### src/rtl/fifo_pkg.sv
// Shared types and helpers for the async FIFO write-side blocks.
package fifo_pkg;

    typedef enum logic [1:0] {
        SK_EMPTY = 2'd0,
        SK_ONE   = 2'd1,
        SK_TWO   = 2'd2
    } skid_state_t;

    // Gray-to-binary over the low 'width' bits; upper bits are masked off first.
    function automatic logic [31:0] gray2bin(input logic [31:0] gray, input int unsigned width);
        logic [31:0] g;
        logic [31:0] bin;
        logic        acc;
        g   = (width >= 32) ? gray : (gray & ((32'd1 << width) - 32'd1));
        bin = '0;
        acc = 1'b0;
        for (int i = 31; i >= 0; i--) begin
            acc    = acc ^ g[i];
            bin[i] = acc;
        end
        return bin;
    endfunction

endpackage

### src/rtl/gray2bin.sv
// Combinational Gray-to-binary converter (XOR prefix from the MSB down).
module gray2bin #(
    parameter int W = 5
) (
    input  logic [W-1:0] gray,
    output logic [W-1:0] bin
);

    assign bin = W'(fifo_pkg::gray2bin(32'(gray), W));

endmodule

### src/rtl/wr_stream_ctrl.sv
// Write-side front end of the async FIFO: 2-entry skid buffer feeding winc/wdata,
// plus registered fill level and almost-full derived from the Gray pointers.
module wr_stream_ctrl
    import fifo_pkg::*;
#(
    parameter int DSIZE        = 8,
    parameter int ADDRSIZE     = 4,
    parameter int AFULL_THRESH = 2**ADDRSIZE - 2
) (
    input  logic                wclk,
    input  logic                wrst,
    input  logic                s_valid,
    output logic                s_ready,
    input  logic [DSIZE-1:0]    s_data,
    input  logic                wfull,
    input  logic [ADDRSIZE:0]   wptr,
    input  logic [ADDRSIZE:0]   wq2_rptr,
    output logic                winc,
    output logic [DSIZE-1:0]    wdata,
    output logic [ADDRSIZE:0]   wlevel,
    output logic                wafull,
    output skid_state_t         skid_state
);

    localparam logic [ADDRSIZE:0] THRESH = (ADDRSIZE+1)'(AFULL_THRESH);

    // Handshake: a word moves from upstream on a rising edge where s_valid and
    // s_ready are both 1; upstream holds s_data steady while s_valid=1 and s_ready=0.
    // The FIFO takes head on every edge where winc=1.

    skid_state_t       state;
    logic [DSIZE-1:0]  head;
    logic [DSIZE-1:0]  tail;
    logic              push;
    logic              pop;
    logic [ADDRSIZE:0] wbin;
    logic [ADDRSIZE:0] rbin;
    logic [ADDRSIZE:0] lvl;

    assign push       = s_valid & s_ready;
    assign pop        = (state != SK_EMPTY) & ~wfull;
    assign winc       = pop;
    assign wdata      = head;
    assign skid_state = state;

    gray2bin #(.W(ADDRSIZE+1)) u_wbin (.gray(wptr),     .bin(wbin));
    gray2bin #(.W(ADDRSIZE+1)) u_rbin (.gray(wq2_rptr), .bin(rbin));

    // Modular subtraction handles pointer wrap; no clamping, corruption shows as > depth.
    assign lvl = wbin - rbin;

    always_ff @(posedge wclk) begin
        if (wrst) begin
            state   <= SK_EMPTY;
            s_ready <= 1'b0;
            wlevel  <= '0;
            wafull  <= 1'b0;
        end else begin
            wlevel <= lvl;
            wafull <= (lvl >= THRESH);
            case (state)
                SK_EMPTY: begin
                    s_ready <= 1'b1;
                    if (push) begin
                        head  <= s_data;
                        state <= SK_ONE;
                    end
                end
                SK_ONE: begin
                    if (push && !pop) begin
                        tail    <= s_data;
                        state   <= SK_TWO;
                        s_ready <= 1'b0;
                    end else if (pop && !push) begin
                        state   <= SK_EMPTY;
                        s_ready <= 1'b1;
                    end else if (push && pop) begin
                        head    <= s_data;
                        s_ready <= 1'b1;
                    end else begin
                        s_ready <= 1'b1;
                    end
                end
                SK_TWO: begin
                    // s_ready is low here, so only a pop can happen.
                    if (pop) begin
                        head    <= tail;
                        state   <= SK_ONE;
                        s_ready <= 1'b1;
                    end else begin
                        s_ready <= 1'b0;
                    end
                end
                default: begin
                    state   <= SK_EMPTY;
                    s_ready <= 1'b0;
                end
            endcase
        end
    end

endmodule

### config.mk
export PLATFORM = asap7
export DESIGN_NAME = wr_stream_ctrl
export DESIGN_NICKNAME = d
export VERILOG_FILES = /design/src/rtl/fifo_pkg.sv /design/src/rtl/gray2bin.sv /design/src/rtl/wr_stream_ctrl.sv
export SDC_FILE = /design/constraint.sdc
export NUM_CORES = 1
export LEC_CHECK = 0
export BUFFER_PORTS_ARGS = -buffer_cell BUFx2_ASAP7_75t_R
export CELL_PAD_IN_SITES_DETAIL_PLACEMENT = 0
export CELL_PAD_IN_SITES_GLOBAL_PLACEMENT = 1
export CORE_MARGIN = 1.5
export CORE_UTILIZATION = 44
export CORNER = WC
export DETAILED_ROUTE_END_ITERATION = 16
export HOLD_SLACK_MARGIN = 3.0
export PLACE_DENSITY_LB_ADDON = 0.1
export SLEW_MARGIN = 10
export SYNTH_ARGS = -nofsm -noshare
export SYNTH_HDL_FRONTEND = slang
export SYNTH_SLANG_ARGS = --single-unit
### constraint.sdc
# times in ps, capacitances in fF
create_clock -name wclk -period 1459 [get_ports wclk]
set_input_delay 218.85 -clock wclk [delete_from_list [all_inputs] [get_ports wclk]]
set_output_delay 218.85 -clock wclk [all_outputs]
set_load 3 [all_outputs]
==> flow_summary.ini, run 1 <==
[clocking]
cts_setup_buffers = 0
cts_hold_buf = 0
cts_tree = done
clk_latency_ps = 73
cts_root_buffer = BUFx2
cts_resized = 0
cts.htree.levels = 1
cts_buffer_depth = 2
path_clk_slew_ps = 58
cts-buffers-inserted = 3
clock_sinks = 25

[drt]
viasPerCell = 5.458
drt-total-wl_um = 334
via_count = 1299
drt_iter0_drc = 10
antenna_left = 0
avgRoutedWirePerCell_um = 1.403
first_pass_iters = 2
drc = 0

[critical_path]
critPathKind = in2reg
cp_cell_sequence = BUFx2 -> XNOR2x1 -> XNOR2x1 -> XNOR2x2 -> XNOR2x1 -> NAND2x2 -> FAx1 -> AO21x1 -> OA222x2 -> XNOR2x1 -> OAI22x1
critPathMaxFanout = 8
regToRegStartpoint = skid_state[1]
end_kind = flop
timing.rr.end = wdata[4]
slowest_stage = XNOR2x2
ff2ff_path_depth = 5
worst_ep_arrival_time_ps = 690
critPathLaunchType = input port
crit_required_ps = 1506
startpoint = wptr[4]
r2r_slack_ps = 1062
cpPeakStageDelay_ps = 69
critPathMostFrequentCell = XNOR2x1

[timing]
hold-worst-slack_ps = 76.25
slew_headroom_pct = 35.26
tightest_slew_ps = 207.2
clock_skew_ps = 9.002
post-route-period-util_pct = 44.02
setup_viol = 0
max_freq_ghz = 1.557
min_period_ps = 642.3
slew_violations = 0
fin_setup_tns_ps = 0
hold_violations = 0
rsz0062_at_grt = no
finalWorstSetupSlack_ps = 816.7

[synthesis]
syn_area_um2 = 19.77
syn_inst = 152
syn-num-nets = 175
synth-seq-cells = 25
yosysSeqAreaShare_pct = 36.87
yosys_warnings = 1
ys_types = 25
avgSynthCellArea_um2 = 0.1301

[power_and_ir_drop]
total_leakage_power_nw = 251.2
power_mw = 0.05016
ir_drop_uv = 372.5
p_per_area_nw_per_um2 = 2095

[hold_path]
min-delay-start = wdata[3]
hold_depth = 1
hold_class = reg2reg
hold_path_end = wdata[3]

[flow_run]
maxCapViolCount = 0

[grt]
use_m2_pct = 9.533
globalRoutem3Util_pct = 8.267
first_global_vias = 1314
grt_first_pass_wirelength_um = 578
grt_usage_pct = 4.549
use_m4_pct = 2.347
grt_max_degree = 18
gr-total-overflow = 0
grt_busiest_layer = M2

[floorplanning]
fp.dieH_um = 9.703
row_count = 24
core_um2 = 43.04
die_area_um2 = 94.15
pin_count = 40
die_w_um = 9.703
start_util_pct = 45.93

[cells_and_area]
drive_gt1_share_pct = 40.53
syn_to_final_growth_pct = 21.09
antenna_cells = 0
stdcell_area_um2 = 23.94
fin_nets = 214
final_util_pct = 55.62
fin_cells = 238
final_common_cell = BUFx2
fillers = 228
final_cell_mix = BUFx2, INVx1, DFFHQNx1, NAND2x1, NOR2x1

[placement]
hpwl_um = 278.4
dpl_worst_slack_ps = 736.5
portBuffers = 39
dp.cells = 234
globalplace.congestion = 0.4892
placed_cell_area_um2 = 23.65

[outcome]
status = finished clean
power by group:
group,switching (mW),internal (mW),total (mW)
clock,0.00442,0.00218,0.00661
sequential,0.00191,0.0219,0.0239
combinational,0.00978,0.00968,0.0196
worst max path at each step:
stage / end / slack [ps]
floorplan: wafull / 793
global placement: wafull / 745
finish: wafull / 817
CTS: wafull / 816
detailed placement: wafull / 736
global route: wafull / 801
synth_stat cells, drive strengths merged:
cell	number	share of area [%]
FA	1	1.0
OAI22	1	0.74
AND2	3	1.3
OR3	5	2.2
AOI21	10	5.9
OA22	1	0.74
OA222	1	0.88
NAND2	14	6.5
XNOR2	12	10
AO22	1	0.74
BUF	5	1.8
OAI21	1	0.59
DFFHQN	25	37
OA211	9	5.3
OA21	4	2.1
INV	26	5.8
NOR2	13	5.8
AND5	1	1.5
AO21	12	5.3
XOR2	4	3.2
OR2	2	0.88
AO32	1	0.59
layout make-up:
class	count	area (µm²)	area share (%)
tap	48	1.400	5.847
clock buffer	4	0.2916	1.218
multi-input combinational	96	10.96	45.80
sequential	25	7.290	30.45
timing repair buffer	39	2.843	11.88
inverter	26	1.152	4.811
routing by layer:
layer	wire length, µm	up-vias
M1	-	556
M5	17	0
M3	145	55
M7	0	-
M6	0	0
M4	33	18
M2	137	670
kinds of logic (layout without fill, tap and decap cells):
| kind of cell | Yosys count | after routing | share of synthesized area, % |
|---|---|---|---|
| AO/OA/AOI/OAI | 41 | 41 | 22.86 |
| XOR/XNOR | 16 | 16 | 13.42 |
| adder cells (fa/ha/maj) | 1 | 1 | 1.032 |
| buffers and inverters | 31 | 69 | 7.670 |
| flip-flops | 25 | 25 | 36.87 |
| AND/OR/NAND/NOR | 38 | 38 | 18.14 |
worst max-delay path: cells and delay by family:
kind                       cells  cell delay [ps]
buffers and inverters          1               29
adders and majority gates      1               37
AOI/OAI and AO/OA              3              110
and+or+nand+nor                1               29
xor gates and xnor gates       5              264
sequential cells by signal (all words and copies together), names as in the netlist:
register    count
tail            8
wdata           8
wlevel          5
skid_state      2
s_ready         1
wafull          1
(Power assumes the default switching activity.)
==> inputs of run 2 (changes only) <==
Settings changed: ABC_AREA set to 1, CORE_UTILIZATION 44 to 42.
Clock period 1459 ps to 620 ps, I/O delays scaled along.
==> flow_summary.ini, run 2 <==
[synthesis]
synth_common_cells = INVx1, NAND2x1, DFFHQNx1
synth-main-ff-cell = DFFHQNx1
yosys_warnings = 1
synth_top_area_share_pct = 29.89
syn_inst = 210
yosys-top-cells-area = DFFHQNx1, NAND2x1, NOR2x1
avgSynthCellArea_um2 = 0.1162
ys_types = 27
synth_area_leader_cell = DFFHQNx1
synth-seq-cells = 25
yosysMostFrequentCell = INVx1
yosysSeqAreaShare_pct = 29.89
syn-num-nets = 233
synthArstFlopShare_pct = 0
syn_area_um2 = 24.39

[floorplanning]
pin_count = 40
start_util_pct = 44.26
core_um2 = 55.11
die_area_um2 = 112.8
row_count = 27
die_w_um = 10.62
fp.dieH_um = 10.62

[power_and_ir_drop]
ir_drop_uv = 911.0
p_per_area_nw_per_um2 = 4525
total_leakage_power_nw = 286.7

[drt]
first_pass_iters = 2
viasPerCell = 5.383
via_count = 1615
antenna_left = 0
wl_m3_um = 164
drt_iter0_drc = 11
drc = 0
drt-total-wl_um = 362
highest_layer = M5
drt-m2-wl_um = 157
wl_m4_um = 13
avgRoutedWirePerCell_um = 1.207

[critical_path]
regToRegStartpoint = skid_state[1]
timing.rr.end = wdata[5]
worst-path-buf-inv = 2
cpPeakStageDelay_ps = 55
critPathKind = in2reg
critPathMostFrequentCell = NAND2x1
cp.depth = 14
worst_ep_arrival_time_ps = 578
slowest_stage = OR3x1
critPathLaunchType = input port
startpoint = wptr[3]
critPathMaxFanout = 5
end_kind = flop
critPathTopFamily = simple AND/OR/NAND/NOR gates
crit_required_ps = 693
ff2ff_path_depth = 6
cp_cell_sequence = BUFx2 -> INVx1 -> NAND2x1 -> AOI21x1 -> OAI21x1 -> NAND2x2 -> XOR2x2 -> NAND2x2 -> FAx1 -> OR3x1 -> NAND2x1 -> XNOR2x2 -> NAND2x1 -> OAI21x1
crit_end = wafull
r2r_slack_ps = 191

[placement]
placed_cell_area_um2 = 28.20
dp.cells = 296
dpl_worst_slack_ps = 28.72
globalplace.congestion = 0.5196
hpwl_um = 323
portBuffers = 39

[cells_and_area]
stdcell_area_um2 = 28.49
final_cell_mix = BUFx2, INVx1, NAND2x1, DFFHQNx1, NOR2x1
syn_to_final_growth_pct = 16.80
antenna_cells = 0
final_util_pct = 51.69
final_common_cell = BUFx2
drive_gt1_share_pct = 29.27
fillers = 334
fin_cells = 300
fin_nets = 270

[clocking]
cts_tree = done
cts-buffers-inserted = 3
clock_sinks = 25
cts_root_buffer = BUFx2
cts_hold_buf = 0
cts.htree.levels = 1
cts_setup_buffers = 0
path_clk_slew_ps = 62
clk_latency_ps = 73
cts_resized = 0
cts_buffer_depth = 2

[grt]
grt_usage_pct = 4.113
gr-total-overflow = 0
first_global_vias = 1530
grt_max_degree = 18
grt_first_pass_wirelength_um = 613

[hold_path]
hold_class = in2reg

[timing]
setup_viol = 0
post-route-period-util_pct = 81.46
hold_violations = 0
rsz0062_at_grt = no
slew_headroom_pct = 30.95
clock_skew_ps = 6.440
min_period_ps = 505.1
max_freq_ghz = 1.980
finalWorstSetupSlack_ps = 114.9
slew_violations = 0
tightest_slew_ps = 221.0
fin_setup_tns_ps = 0

[outcome]
status = finished clean

[flow_run]
maxCapViolCount = 0
==> run 2: cell families after synthesis <==
family / count (synthesis) / share of synthesized area (%)
xor+xnor: 11 / 7.352
flops: 25 / 29.89
fa+ha+maj: 2 / 1.375
compound gates: 61 / 26.36
buf+inv: 43 / 9.145
simple gates: 68 / 25.88
==> run 2: how the worst min path moves through the flow <==
stage	from	endpoint	slack, ps	depth (start not counted)
after floorplan	tail[2]	tail[2]	103	2
after global placement	wdata[7]	wdata[7]	97	2
after detailed placement	wdata[3]	wdata[3]	97	2
after CTS	wrst	wlevel[0]	38	2
after global routing	wrst	wlevel[0]	33	2
final	wrst	wlevel[0]	39	2
==> run 2: metal layers <==
layer  vias up  track usage [%]
M1         728                -
M2         811            8.722
M3          53            8.073
M4          23           0.7212
M5           0            2.498
M6           0                0
M7           -                0
==> run 2: final cells by class <==
cell class | count | area (µm²) | area share [%]
Multi-Input combinational cell | 142 | 14.87 | 52.20
Inverter | 36 | 1.618 | 5.681
Sequential cell | 25 | 7.290 | 25.59
Clock buffer | 4 | 0.2916 | 1.024
Tap cell | 54 | 1.575 | 5.527
Timing Repair Buffer | 39 | 2.843 | 9.980
==> run 2: report_power, final <==
group / leakage, nW / internal, mW / switching [mW] / total, mW
logic: 207 / 0.0252 / 0.0293 / 0.0547
registers: 75.9 / 0.0542 / 0.00409 / 0.0583
clock network: 3.77 / 0.00514 / 0.0107 / 0.0159
total: 287 / 0.0845 / 0.0441 / 0.129
==> run 2: stage by stage <==
stage	hold slack, ps	power [mW]
after floorplan	102.9	0.1036
after global placement	96.57	0.1155
after detailed placement	96.58	0.1155
after CTS	37.67	0.1302
after global routing	33.10	0.1346
final	39.07	0.1289
==> inputs of run 3 (changes only) <==
Clock period 620 ps to 480 ps, I/O delays scaled along.
==> flow_summary.ini, run 3 (synthesis gave the netlist of run 2 again) <==
[floorplanning]
core_um2 = 55.11
start_util_pct = 44.26
fp.dieH_um = 10.62
die_area_um2 = 112.8
row_count = 27
pin_count = 40
die_w_um = 10.62

[hold_path]
hold_path_end = wlevel[0]
hold_depth = 2
hold_class = in2reg
min-delay-start = wrst

[critical_path]
worst_ep_arrival_time_ps = 512
critPathKind = in2reg
end_kind = flop
critPathMaxFanout = 6
cp_cell_sequence = BUFx2 -> XNOR2x1 -> NOR2x1 -> OAI21x1 -> NAND2x2 -> XOR2x2 -> NAND2x2 -> FAx1 -> OR3x1 -> NAND2x1 -> XNOR2x2 -> NAND2x1 -> OAI21x1
critPathLaunchType = input port
ff2ff_path_depth = 6
crit_required_ps = 557
regToRegStartpoint = skid_state[0]
timing.rr.end = wdata[3]
slowest_stage = XNOR2x2
cpPeakStageDelay_ps = 55
r2r_slack_ps = 72

[timing]
slew_violations = 0
slew_headroom_pct = 65.49
fin_setup_tns_ps = 0
finalWorstSetupSlack_ps = 45.41
post-route-period-util_pct = 90.54
rsz0062_at_grt = no
setup_viol = 0
max_freq_ghz = 2.301
tightest_slew_ps = 110.4
min_period_ps = 434.6
hold_violations = 0
clock_skew_ps = 6.937

[clocking]
cts_setup_buffers = 0
cts_root_buffer = BUFx2
cts-buffers-inserted = 3
cts_resized = 0
path_clk_slew_ps = 68
cts_tree = done
cts_hold_buf = 0
cts_buffer_depth = 2
cts.htree.levels = 1
clock_sinks = 25
clk_latency_ps = 75

[placement]
globalplace.congestion = 0.5111
placed_cell_area_um2 = 30.95
hpwl_um = 351.5
portBuffers = 39
dpl_worst_slack_ps = -44.72

[drt]
antenna_left = 0
first_pass_iters = 2
drc = 0
drt-total-wl_um = 397
viasPerCell = 5.182
avgRoutedWirePerCell_um = 1.185
via_count = 1736
drt_iter0_drc = 17

[cells_and_area]
final_util_pct = 57.35
final_cell_mix = BUFx2, INVx1, NAND2x1, DFFHQNx1, NOR2x1
fin_nets = 305
drive_gt1_share_pct = 38.43
final_common_cell = BUFx2
syn_to_final_growth_pct = 29.59
antenna_cells = 0
stdcell_area_um2 = 31.61

[grt]
grt_first_pass_wirelength_um = 691
grt_usage_pct = 4.553
gr-total-overflow = 0
grt_max_degree = 18
first_global_vias = 1699

[outcome]
status = finished clean

[power_and_ir_drop]
total_leakage_power_nw = 341.6
ir_drop_uv = 1664
power_mw = 0.1895
p_per_area_nw_per_um2 = 5995

[flow_run]
maxCapViolCount = 0
==> run 3: worst max-delay path by stage <==
| stage | start | endpoint | slack, ps | cells after the start |
|---|---|---|---|---|
| global route | wptr[4] | wafull | 28 | 13 |
| floorplan | wptr[4] | wafull | -33 | 13 |
| global placement | wptr[4] | wafull | -37 | 13 |
| finish | wptr[4] | wafull | 45 | 13 |
| CTS | wptr[4] | wafull | 44 | 13 |
| detailed placement | wptr[4] | wafull | -45 | 13 |
==> run 3: metal layers <==
| metal | wire length (µm) | up-vias | GRT usage, % | part of all wire (%) |
|---|---|---|---|---|
| M1 | - | 796 | - | - |
| M2 | 190 | 841 | 11.27 | 48 |
| M3 | 153 | 81 | 7.631 | 39 |
| M4 | 33 | 18 | 1.911 | 8.3 |
| M5 | 20 | 0 | 1.491 | 5.0 |
| M6 | 0 | 0 | 0 | 0 |
| M7 | 0 | - | 0 | 0 |
==> run 3: layout make-up <==
class,count,area [µm²]
flip-flops and latches,25,7.290
repair buffers,74,5.526
fillers,306,23.50
well taps,54,1.575
clock buffers,4,0.6561
multi-input cells,142,14.93
inverters,36,1.633
==> run 3: through the flow <==
step | std cells | hold WS [ps]
CTS | 335 | 13.88
global route | 335 | 13.14
floorplan | 210 | 84.73
detailed placement | 331 | 97.21
global placement | 331 | 96.84
finish | 335 | 12.87
==> run 3: worst max-delay path: cells and delay by family <==
kind                     cells  cell delay (ps)
AND/OR/NAND/NOR              6              166
XOR/XNOR                     3              147
adder cells (fa/ha/maj)      1               32
buffers and inverters        1               41
AO/OA/AOI/OAI                2               52
==> run 3: report_power, final <==
part / internal (mW) / switching (mW)
Sequential: 0.0700 / 0.00528
Combinational: 0.0375 / 0.0396
Clock: 0.0214 / 0.0153
